File: config.mk
export PLATFORM = ihp-sg13g2
export DESIGN_NAME = vip_frame_scheduler
export DESIGN_NICKNAME = d
export VERILOG_FILES = /design/src/rtl/vip_frame_scheduler_pkg.sv /design/src/rtl/frame_pixel_counter.sv /design/src/rtl/vip_frame_scheduler.sv
export SDC_FILE = /design/constraint.sdc
export NUM_CORES = 1
export LEC_CHECK = 0
export ABC_AREA = 0
export BUFFER_PORTS_ARGS = -buffer_cell sg13g2_buf_1
export CORE_MARGIN = 20
export CORE_UTILIZATION = 40
export DETAILED_ROUTE_END_ITERATION = 12
export PLACE_DENSITY = 0.71
export REMOVE_ABC_BUFFERS = 1
export SLEW_MARGIN = 30
export SYNTH_ARGS = -nofsm -noshare
export SYNTH_HDL_FRONTEND = slang
export SYNTH_SLANG_ARGS = --single-unit
File: constraint.sdc
create_clock -name clock -period 2.2 [get_ports clock]
set_input_delay 0.44 -clock clock [delete_from_list [all_inputs] [get_ports clock]]
set_output_delay 0.44 -clock clock [all_outputs]
set_load 0.1 [all_outputs]
File: src/rtl/vip_frame_scheduler_pkg.sv
// Shared definitions for the frame scheduler: state encoding, pooled-dimension
// derivation and counter-width helper.
package vip_frame_scheduler_pkg;

   typedef enum logic [1:0] {
      S_IDLE  = 2'd0,
      S_RUN   = 2'd1,
      S_DRAIN = 2'd2,
      S_DONE  = 2'd3
   } sched_state_e;

   // Output dimension after the whole max-pool chain.
   function automatic int out_dim(input int dim, input int pool_shift);
      return dim >> pool_shift;
   endfunction

   // Bits needed to hold values 0..n-1 (never less than one bit).
   function automatic int cnt_w(input int n);
      return (n <= 2) ? 1 : $clog2(n);
   endfunction

endpackage

File: src/rtl/frame_pixel_counter.sv
// Beat counter that wraps after BEATS accepted beats and flags the final beat
// of each frame with a same-cycle wrap pulse.
module frame_pixel_counter
   import vip_frame_scheduler_pkg::*;
#(
   parameter int BEATS = 16
) (
   input  logic                       clock,
   input  logic                       reset,
   input  logic                       clr,
   input  logic                       beat,
   output logic [cnt_w(BEATS)-1:0]    count,
   output logic                       wrap
);

   localparam int CW = cnt_w(BEATS);
   localparam logic [CW-1:0] LAST = CW'(BEATS - 1);

   assign wrap = beat & (count == LAST);

   always_ff @(posedge clock or posedge reset) begin
      if (reset) begin
         count <= '0;
      end else if (clr) begin
         count <= '0;
      end else if (beat) begin
         count <= wrap ? '0 : count + 1'b1;
      end
   end

endmodule

File: src/rtl/vip_frame_scheduler.sv
// Frame-level flow control in front of vip_top: gates input writes image by
// image, tracks images in flight through conv/pool and signals run completion.
module vip_frame_scheduler
   import vip_frame_scheduler_pkg::*;
#(
   parameter int WIDTH        = 224,
   parameter int HEIGHT       = 224,
   parameter int NUM_IMG      = 4,
   parameter int POOL_SHIFT   = 5,
   parameter int MAX_INFLIGHT = 2
) (
   input  logic                                    clock,
   input  logic                                    reset,
   input  logic                                    start,
   input  logic                                    src_wrreq,
   output logic                                    src_full,
   output logic                                    core_wrreq,
   input  logic                                    core_full,
   input  logic                                    core_rdreq,
   input  logic                                    core_empty,
   output logic [cnt_w(NUM_IMG+1)-1:0]             img_in_cnt,
   output logic [cnt_w(NUM_IMG+1)-1:0]             img_out_cnt,
   output logic                                    busy,
   output logic                                    done,
   output logic                                    error,
   output sched_state_e                            state_dbg,
   output logic [cnt_w(MAX_INFLIGHT+1)-1:0]        inflight_dbg,
   output logic [cnt_w(WIDTH*HEIGHT)-1:0]          in_pix_dbg,
   output logic [cnt_w(out_dim(WIDTH, POOL_SHIFT)*out_dim(HEIGHT, POOL_SHIFT))-1:0] out_pix_dbg
);

   localparam int IW        = cnt_w(NUM_IMG + 1);
   localparam int FW        = cnt_w(MAX_INFLIGHT + 1);
   localparam int IN_BEATS  = WIDTH * HEIGHT;
   localparam int OUT_BEATS = out_dim(WIDTH, POOL_SHIFT) * out_dim(HEIGHT, POOL_SHIFT);
   localparam logic [IW-1:0] NUM_IMG_C  = IW'(NUM_IMG);
   localparam logic [FW-1:0] MAX_INFL_C = FW'(MAX_INFLIGHT);

   sched_state_e       state, state_nxt;
   logic [IW-1:0]      img_in_q, img_out_q;
   logic [FW-1:0]      inflight_q;
   logic               error_q;
   logic               launch, admit, wr_ok, pop, in_wrap, out_wrap;

   // Handshake: an input pixel moves on src_wrreq & ~src_full (seen downstream
   // as core_wrreq); an output beat is counted on core_rdreq & ~core_empty.
   assign launch     = start & ((state == S_IDLE) | (state == S_DONE));
   assign admit      = (state == S_RUN) & (img_in_q < NUM_IMG_C) & (inflight_q < MAX_INFL_C);
   assign wr_ok      = src_wrreq & ~core_full & admit;
   assign core_wrreq = wr_ok;
   assign src_full   = core_full | ~admit;
   assign pop        = core_rdreq & ~core_empty;

   frame_pixel_counter #(.BEATS(IN_BEATS)) u_in_cnt (
      .clock (clock),
      .reset (reset),
      .clr   (launch),
      .beat  (wr_ok),
      .count (in_pix_dbg),
      .wrap  (in_wrap)
   );

   frame_pixel_counter #(.BEATS(OUT_BEATS)) u_out_cnt (
      .clock (clock),
      .reset (reset),
      .clr   (launch),
      .beat  (pop),
      .count (out_pix_dbg),
      .wrap  (out_wrap)
   );

   always_ff @(posedge clock or posedge reset) begin
      if (reset) begin
         state <= S_IDLE;
      end else begin
         state <= state_nxt;
      end
   end

   // DONE is entered on the edge of the final output pop, so done follows it
   // by one cycle.
   always_comb begin
      state_nxt = state;
      case (state)
         S_IDLE:  if (start) state_nxt = S_RUN;
         S_RUN:   if (img_in_q == NUM_IMG_C) state_nxt = S_DRAIN;
         S_DRAIN: if ((img_out_q == NUM_IMG_C) ||
                      (out_wrap && (img_out_q == NUM_IMG_C - 1'b1))) state_nxt = S_DONE;
         S_DONE:  if (start) state_nxt = S_RUN;
         default: state_nxt = S_IDLE;
      endcase
   end

   always_ff @(posedge clock or posedge reset) begin
      if (reset) begin
         img_in_q   <= '0;
         img_out_q  <= '0;
         inflight_q <= '0;
         error_q    <= 1'b0;
      end else if (launch) begin
         img_in_q   <= '0;
         img_out_q  <= '0;
         inflight_q <= '0;
         error_q    <= 1'b0;
      end else begin
         if (in_wrap && (img_in_q != NUM_IMG_C)) img_in_q <= img_in_q + 1'b1;
         if (out_wrap && (img_out_q != NUM_IMG_C)) img_out_q <= img_out_q + 1'b1;
         // Simultaneous frame-in and frame-out completions cancel out.
         case ({in_wrap, out_wrap})
            2'b10:   inflight_q <= inflight_q + 1'b1;
            2'b01:   if (inflight_q != '0) inflight_q <= inflight_q - 1'b1;
            default: inflight_q <= inflight_q;
         endcase
         if (pop && (inflight_q == '0)) error_q <= 1'b1;
      end
   end

   assign img_in_cnt   = img_in_q;
   assign img_out_cnt  = img_out_q;
   assign busy         = (state == S_RUN) | (state == S_DRAIN);
   assign done         = (state == S_DONE);
   assign error        = error_q;
   assign state_dbg    = state;
   assign inflight_dbg = inflight_q;

endmodule

==> metrics.md, run 1 <==
| Metric | Value |
|---|---|
| Status | complete, no violations |
| Final hold vios | 0 |
| Yosys top cell by area | dfrbpq_1 |
| Part of the power in the clock network | between 10% and 20% |
| Die X-Extent | 127 µm |
| Crit path time final | 1.66 ns |
| Max Fclk | 601 MHz |
| Io pins | 44 |
| Clock sink total | 33 |
| Overall routed net length | 5460 µm |
| Ranking of synthesized cells by area | dfrbpq_1 53%, xor2_1 8.1%, nor2_1 5.7%, a21oi_1 3.6%, nand2_1 3.3% |
| Post-CTS Setup Bufs | 0 |
| Number of antenna diodes | 0 |
| CP top delay family | buffers and inverters |
| Post-DP HPWL | 4190 µm |
| Worst hold margin | 0.291 ns |
| I/O Buffers | 43 |
| Initial antenna violation count | 0 |
| Area Growth Syn to Fin | 16.1% |
| H-tree levels | 3 |
| CTS Hold Bufs | 0 |
| Warnings, synthesis | 1 |
| Syn Std Cell Area | slightly above 3000 µm² |
| Average wire per standard cell | 22.9 µm |
| Synth cell types | 32 |
| Most common cell after layout, fill and taps aside | buf_1 |
| Period utilization | between 70% and 80% |
| Commonest non-fill, non-tap cells in the layout | 54 x buf_1, 33 x dfrbpq_1, 24 x nor2_1 |
| Synth Instances | 174 |
| CP max FO | 6 |
| Num tapcells | 0 |
| CP most frequent cell | buf_1 |
| Total number of vias | 1,348 |
| Gr ovfl total | 0 |
| VDD IR-drop max | 2.00 mV |
| Post-route insts no fill | around 240 |
| Max Cap Viol | 0 |
| Synth Area per Inst | 17.6 µm² |
| Final ANT Viol Nets | 0 |
| Post-synthesis sequential area ratio | 52.8% |
| RePlAce Congestion | between 0.4 and 0.5 |
| Maximum buffer depth of the clock tree | 2 |
| Starting Density | between 40% and 50% |
| Vias per Instance | 5.66 |
| Sw Ratio | between 30% and 40% |
| DRC violations left | 0 |
| Leak Pwr | roughly 240 nW |
| Comb power frac | 24.2% |
| Slew Limit Fails | 0 |
| Die area | ~16,000 µm² |
| Final TNS setup | 0 ns |
| CTS Buf Count | 9 |
| WP data required | between 1.5 and 2 ns |
| 1st-iter DRT viols | 45 |
| Max-fanout violation count | 0 |
| Gates resized, CTS repair | 0 |
| Stages on the worst setup path | 4 |
| Pin count of the biggest net entering global routing | 9 |
| Critical path data arrival time | 1.22 ns |
| Clock Latency Late Sink | 0.22 ns |
| Power Dens Cells | 466 nW/µm² |
| Worst Setup End Kind | primary output |
| Worst Setup Start Kind | primary input |
| First-pass GRT wire length | around 8700 µm |
| #FFs+latches synth | 33 |
| CTS root buf | buf_4 |
| PnR Total Power | 1.65 mW |
| First-pass iteration count of the detailed router | 4 |
| Dpl cells | 222 |
| Worst hold stages | 2 |
| Vias in the first global route | roughly 1,400 |
| Least-Margin Pin Slew | 0.434 ns |
| R2R depth | 6 |
| Most used DFF post-synth | dfrbpq_1 |
| Synth top area share | between 50% and 60% |
| Core area | ~7200 µm² |
| Final nets | 240 |
| Seq pwr share | 56.9% |
| RSZ-0062 raised after global routing | no |
| Crit path cell chain | buf_1, or2_2, nor3_2, buf_1 |
| Final setup fails | 0 |
| Share of cells above drive strength 1 | 8.40% |
| GRT Resource Usage Total | 4.92% |
| # rows | 22 |
| Clk slew on worst S/H paths | around 0.040 ns |
| CP peak stage delay | 0.40 ns |
| WS Path Type | primary input to primary output |
| Net Sw Power | 524 µW |
| CTS tree | built |
| Highest-delay cell along the critical path | buf_1 |
| Final Skew | around 0.0043 ns |
| Worst slew margin | 82.7% |
| Worst min path class | flop to flop |
| Power Internal | 1.13 mW |
| WP buf/inv | 2 |
| Die H | 127 µm |
## cell families after synthesis
| kind of cell | after synthesis | synth area share, % |
|---|---|---|
| AO/OA/AOI/OAI | 18 | 5.63 |
| flip-flops | 33 | 52.8 |
| buffers and inverters | 11 | 3.08 |
| AND/OR/NAND/NOR | 90 | 28.0 |
| XOR/XNOR | 22 | 10.4 |
## per-stage QoR
step                area (µm²)  setup WS (ns)  utilization [%]
floorplan                 2990          0.375                -
global placement          3380          0.538             46.8
detailed placement        3380          0.527             46.8
CTS                       3550          0.527             49.2
global route              3550          0.480             49.2
finish                    3550          0.535             49.2
## layout make-up
| class | count | area [µm²] |
|---|---|---|
| multi-input combinational | 130 | 1350 |
| inverter | 5 | 27.2 |
| clock buffer | 9 | 131 |
| sequential | 33 | 1620 |
| fill | 439 | 3670 |
| clock inverter | 7 | 38.1 |
| timing repair buffer | 54 | 392 |
## Yosys cell counts (4+ instances only)
library cell and number:
and2_1 5, xor2_1 17, nand3_1 9, buf_1 4, a21oi_1 12, nand2_1 14, xnor2_1 5, nand2b_1 4
dfrbpq_1 33, nand4_1 6, or3_1 4, nor2_1 24, inv_1 5
## worst register-to-register path, stage by stage (launching register included)
cell	delay, ns
dfrbpq_1	0.22
or2_2	0.18
nor4_2	0.27
buf_1	0.22
nand4_1	0.16
xor2_1	0.13
nor2_2	0.05
## power by group through the flow
stage / Clock, mW / Sequential, mW / Combinational, mW
final: 0.312 / 0.942 / 0.401
after CTS: 0.321 / 0.943 / 0.407
after floorplan: 0 / 1.18 / 0.0995
after global placement: 0 / 0.952 / 0.404
after detailed placement: 0 / 0.953 / 0.405
after global routing: 0.350 / 0.949 / 0.421
## flip-flops by register name, indices dropped and copies added, names as in the netlist
signal           flops
error                1
state_dbg            2
u_in_cnt.count      16
u_out_cnt.count      6
img_in_cnt           3
inflight_dbg         2
img_out_cnt          3
## final timing paths
kind / from / end / slack, ns
setup / recovery: core_full / core_wrreq / 0.54
hold / removal: error$_DFFE_PP0P_ / error$_DFFE_PP0P_ / 0.29
setup reg to reg: inflight_dbg[1]$_DFFE_PP0P_ / u_in_cnt.count[9]$_DFFE_PP0P_ / 0.87
hold reg to reg: error$_DFFE_PP0P_ / error$_DFFE_PP0P_ / 0.29
max in group asynchronous: reset / u_in_cnt.count[6]$_DFFE_PP0P_ / 1.14
min in group asynchronous: reset / u_out_cnt.count[1]$_DFFE_PP0P_ / 0.53
## metal layers
metal	vias up	track usage, %	wire (µm)
Metal1	738	-	-
Metal2	596	11.8	2810
Metal3	14	8.26	2610
Metal4	0	0	46
Metal5	-	0	0
Power figures use the tool's default switching activity.
==> inputs of run 2 (changes only) <==
--- a/config.mk
+++ b/config.mk
@@ -10,7 +10,7 @@
 export CORE_MARGIN = 20
 export CORE_UTILIZATION = 40
 export DETAILED_ROUTE_END_ITERATION = 12
-export PLACE_DENSITY = 0.71
+export PLACE_DENSITY = 0.73
 export REMOVE_ABC_BUFFERS = 1
 export SLEW_MARGIN = 30
 export SYNTH_ARGS = -nofsm -noshare
==> constraint.sdc (replaced) <==
create_clock -name clock -period 1.5 [get_ports clock]
set_input_delay 0.3 -clock clock [delete_from_list [all_inputs] [get_ports clock]]
set_output_delay 0.3 -clock clock [all_outputs]
set_load 0.1 [all_outputs]
==> run 2 against run 1 <==
Net effect: routed wire length rose by 0.59%; combinational power increased by 47%; final area rose by 0.92%; first-iteration DRC count shrank 18%; clock power increased by 42%; critical path type is now flop to primary output.
==> metrics.md, run 2 (synthesis results as in run 1) <==
| Metric | Value |
|---|---|
| Dpl cells | about 230 |
| CP peak stage delay | 0.23 ns |
| Commonest non-fill, non-tap cells in the layout | 54 x buf_1, 33 x dfrbpq_1, 24 x nor2_1 |
| I/O Buffers | 43 |
| Core area | 7220 µm² |
| CTS tree | built |
| HP Start | start |
| Final setup fails | 0 |
| Post-route insts no fill | between 200 and 250 |
| 1st-iter DRT viols | 37 |
| Least-Margin Pin Slew | 0.438 ns |
| Most common cell after layout, fill and taps aside | buf_1 |
| Status | complete, no violations |
| Clock Latency Late Sink | 0.22 ns |
| Period utilization | roughly 90% |
| WP data required | about 1.2 ns |
| Final worst setup slack | 0.179 ns |
| Die X-Extent | between 100 and 150 µm |
| DRC violations left | 0 |
| Largest register FFs | 16 |
| Reg2reg start | inflight_dbg[1]$_DFFE_PP0P_ |
| RePlAce Congestion | 0.490 |
| Die H | 127 µm |
| Final Skew | 0.00415 ns |
| Worst hold stages | 2 |
| Average wire per standard cell | 22.8 µm |
| GRT Resource Usage Total | ~5% |
| Die area | 16,200 µm² |
| Worst Setup End Kind | primary output |
| VDD IR-drop max | around 5.5 mV |
| Io pins | 44 |
| CTS root buf | buf_4 |
| Critical path startpoint | inflight_dbg[1]$_DFFE_PP0P_ |
| Vias per Instance | around 5.6 |
| Maximum buffer depth of the clock tree | 2 |
| Worst slack, placed | 0.106 ns |
| Leading registers by flop count | u_in_cnt.count: 16 flops, u_out_cnt.count: 6 flops |
| Crit path time final | approximately 1.3 ns |
| Area Growth Syn to Fin | 17.2% |
| Max Fclk | 757 MHz |
| Final nets | 243 |
| CTS Hold Bufs | 0 |
| Critical path data arrival time | 1.02 ns |
| CTS Buf Count | 9 |
| Post-route cell area | 3590 µm² |
| Final hold vios | 0 |
| Total number of vias | 1,348 |
| WP buf/inv | 1 |
| # rows | 22 |
| H-tree levels | 3 |
| Max-fanout violation count | 0 |
| Post-DP HPWL | 4430 µm |
| RSZ-0062 raised after global routing | no |
| Clock sink total | 33 |
| R2R depth | 6 |
| FF-to-FF End | u_in_cnt.count[15]$_DFFE_PP0P_ |
| WS Path Type | flop to primary output |
| Reg2reg setup slack | around 0.21 ns |
| Max Cap Viol | 0 |
| Overall routed net length | 5490 µm |
| FILL cells | 439 |
| Cell area after placement | 3420 µm² |
| Num tapcells | 0 |
| Slew Limit Fails | 0 |
| CP max FO | 6 |
| Highest-delay cell along the critical path | dfrbpq_1 |
| Post-CTS Setup Bufs | 0 |
| Initial antenna violation count | 0 |
| Number of antenna diodes | 0 |
| Final ANT Viol Nets | 0 |
| Leak Pwr | 238 nW |
| Power Dens Cells | around 670 nW/µm² |
| Gates resized, CTS repair | 0 |
| Vias in the first global route | 1,387 |
| Pin count of the biggest net entering global routing | 9 |
| Share of cells above drive strength 1 | 9.54% |
| Worst Setup Start Kind | flop |
| Crit path cell chain | or2_2, nor3_2, buf_4 |
| Starting Density | between 40% and 50% |
| Clk slew on worst S/H paths | 0.04 ns |
| Gr ovfl total | 0 |
| Worst slew margin | 82.5% |
| Worst min path class | primary input to flop |
| First-pass GRT wire length | between 8000 and 9000 µm |
| Hold Path Sink | state_dbg[1]$_DFFE_PP0P_ |
| First-pass iteration count of the detailed router | 4 |
| CP top delay family | simple AND/OR/NAND/NOR gates |
| Most flops, register | u_in_cnt.count |
[run 2: layer usage]
layer | part of all wire [%] | up-vias | wire length, µm | track usage [%]
Metal2 | 53 | 592 | 2930 | 12.4
Metal3 | 46 | 6 | 2550 | 8.13
Metal1 | - | 750 | - | -
Metal5 | 0 | - | 0 | 0
Metal4 | 0.20 | 0 | 11 | 0
[run 2: worst max path at each step]
stage,cells past startpoint,end,slack [ns]
floorplan,5,u_in_cnt.count[4]$_DFFE_PP0P_,-0.32
finish,3,core_wrreq,0.18
global placement,7,u_in_cnt.count[15]$_DFFE_PP0P_,0.14
detailed placement,7,u_in_cnt.count[13]$_DFFE_PP0P_,0.11
CTS,3,core_wrreq,0.15
global route,6,u_in_cnt.count[13]$_DFFE_PP0P_,0.09
[run 2: power by group]
| group | internal (mW) | switching, mW | total, mW |
|---|---|---|---|
| Clock | 0.233 | 0.210 | 0.443 |
| Sequential | 1.32 | 0.0666 | 1.39 |
| Combinational | 0.109 | 0.481 | 0.590 |
[run 2: stage by stage]
step / TNS [ns] / hold slack, ns / total power [mW] / util [%]
CTS: 0 / 0.235 / 2.44 / 49.6
floorplan: -1.64 / 0.369 / 1.88 / -
detailed placement: 0 / 0.290 / 2.00 / 47.3
global route: 0 / 0.228 / 2.51 / 49.6
finish: 0 / 0.245 / 2.42 / 49.6
global placement: 0 / 0.276 / 1.99 / 47.3
[run 2: cell type report]
type	count	area, µm²	share of cell area, %
timing repair buffer	57	425	11.8
clock buffer	9	131	3.64
inverter	5	27.2	0.759
sequential	33	1620	45.1
multi-input combinational	130	1350	37.6
clock inverter	7	38.1	1.06
==> inputs of run 3 (changes only) <==
--- a/config.mk
+++ b/config.mk
@@ -6,7 +6,7 @@
 export NUM_CORES = 1
 export LEC_CHECK = 0
 export ABC_AREA = 0
-export BUFFER_PORTS_ARGS = -buffer_cell sg13g2_buf_1
+export BUFFER_PORTS_ARGS = -buffer_cell sg13g2_buf_2
 export CORE_MARGIN = 20
 export CORE_UTILIZATION = 40
 export DETAILED_ROUTE_END_ITERATION = 12
==> run 3 against run 2 <==
Net effect: hold slack worse by 0.0086 ns; sequential cell count stayed put; final cell count is 0.83% lower; critical path type is now flop to flop.
==> metrics.md, run 3 (synthesis results as in run 1) <==
| Metric | Value |
|---|---|
| Final Skew | 0.00273 ns |
| Final worst setup slack | roughly 0.19 ns |
| H-tree levels | 3 |
| Power Dens Cells | 671 nW/µm² |
| Number of antenna diodes | 0 |
| Average wire per standard cell | between 20 and 25 µm |
| GRT Resource Usage Total | 4.75% |
| Final setup fails | 0 |
| Status | complete, no violations |
| DRC violations left | 0 |
| Final TNS setup | 0 ns |
| Comb power frac | 25.1% |
| Leak Pwr | approximately 240 nW |
| Total number of vias | 1,356 |
| WP data required | roughly 1.6 ns |
| R2R depth | 6 |
| Slew Limit Fails | 0 |
| I/O Buffers | 43 |
| WS Path Type | flop to flop |
| CP top delay family | simple AND/OR/NAND/NOR gates |
| Clock sink total | 33 |
| Post-CTS Setup Bufs | 0 |
| Max Fclk | roughly 760 MHz |
| Power Internal | around 1.7 mW |
| Core area | 7220 µm² |
| FILL cells | between 400 and 500 |
| Share of cells above drive strength 1 | 26.8% |
| Gr ovfl total | 0 |
| Worst Setup End Kind | flop |
| CTS root buf | buf_4 |
| Seq pwr share | 56.9% |
| Net Sw Power | approximately 760 µW |
| Dpl cells | 223 |
| Vias per Instance | 5.67 |
| Overall routed net length | 5480 µm |
| Starting Density | 42.3% |
| VDD IR-drop max | roughly 11 mV |
| Maximum buffer depth of the clock tree | 2 |
| Leading registers by flop count | u_in_cnt.count: 16 flops, u_out_cnt.count: 6 flops |
| Largest register FFs | 16 |
| Io pins | 44 |
| Worst min path class | primary input to flop |
| Final ANT Viol Nets | 0 |
| Worst hold stages | 2 |
| Pin count of the biggest net entering global routing | 9 |
| Most flops, register | u_in_cnt.count |
| Clock Latency Late Sink | 0.22 ns |
| Worst Setup Start Kind | flop |
| Gates resized, CTS repair | 0 |
| Initial antenna violation count | 0 |
| Least-Margin Pin Slew | 0.294 ns |
| First-pass GRT wire length | 8520 µm |
| Commonest non-fill, non-tap cells in the layout | 44 x buf_2, 33 x dfrbpq_1, 24 x nor2_1 |
| CTS tree | built |
| Critical path data arrival time | about 1.4 ns |
| Cell area after placement | about 3500 µm² |
| RePlAce Congestion | roughly 0.49 |
| CP max FO | 7 |
| Die H | ~130 µm |
| Worst slew margin | 88.3% |
| Area Growth Syn to Fin | 19.0% |
| Worst slack, placed | approximately 0.09 ns |
| Final hold vios | 0 |
| Num tapcells | 0 |
| Post-DP HPWL | 4310 µm |
| Crit path cell chain | or2_2, nor4_2, buf_2, nand2_2, or3_1, a21oi_1 |
| Final nets | roughly 240 |
| Vias in the first global route | 1,421 |
| Max Cap Viol | 0 |
| CTS Hold Bufs | 0 |
| Die area | 16,200 µm² |
| PnR Total Power | 2.44 mW |
| Period utilization | 87.7% |
| Stages on the worst setup path | 6 |
| 1st-iter DRT viols | 52 |
| Highest-delay cell along the critical path | nor4_2 |
| Final core utilization | 50.4% |
| Clk slew on worst S/H paths | 0.04 ns |
| Post-route cell area | around 3600 µm² |
| Worst hold margin | 0.237 ns |
| Die X-Extent | between 100 and 150 µm |
| CP peak stage delay | 0.28 ns |
| Crit path time final | 1.31 ns |
| RSZ-0062 raised after global routing | no |
| # rows | 22 |
| Most common cell after layout, fill and taps aside | buf_2 |
| First-pass iteration count of the detailed router | 4 |
| Sw Ratio | 31.0% |
| Post-route insts no fill | 239 |
| Max-fanout violation count | 0 |
| WP buf/inv | 1 |
| Part of the power in the clock network | 18.1% |
| CTS Buf Count | 9 |
## run 3: worst paths after layout
| path | slack [ns] | endpoint | start |
|---|---|---|---|
| setup / recovery | 0.19 | u_in_cnt.count[15]$_DFFE_PP0P_ | inflight_dbg[1]$_DFFE_PP0P_ |
| min in group asynchronous | 0.40 | u_in_cnt.count[15]$_DFFE_PP0P_ | reset |
| hold reg to reg | 0.29 | error$_DFFE_PP0P_ | error$_DFFE_PP0P_ |
| hold / removal | 0.24 | state_dbg[1]$_DFFE_PP0P_ | start |
| max in group asynchronous | 0.80 | u_in_cnt.count[6]$_DFFE_PP0P_ | reset |
| setup reg to reg | 0.19 | u_in_cnt.count[15]$_DFFE_PP0P_ | inflight_dbg[1]$_DFFE_PP0P_ |
## run 3: area by class of cell
type / instances / area, µm² / area share [%]
repair buffers: 55 / 479 / 13.2
multi-input cells: 130 / 1350 / 37.0
inverters: 5 / 27.2 / 0.748
flip-flops and latches: 33 / 1620 / 44.4
clock buffers: 9 / 131 / 3.59
clock inverters: 7 / 38.1 / 1.05
## run 3: metal layers
metal	global-route usage (%)	vias to the layer above	routed length, µm
Metal1	-	743	-
Metal2	11.2	600	2890
Metal3	8.20	13	2550
Metal4	0	0	38
Metal5	0	-	0
## run 3: power groups by stage
stage / Combinational [mW] / Sequential [mW] / Clock [mW]
finish: 0.612 / 1.39 / 0.441
global route: 0.639 / 1.40 / 0.485
CTS: 0.618 / 1.39 / 0.457
detailed placement: 0.617 / 1.40 / 0
global placement: 0.614 / 1.40 / 0
floorplan: 0.146 / 1.74 / 0
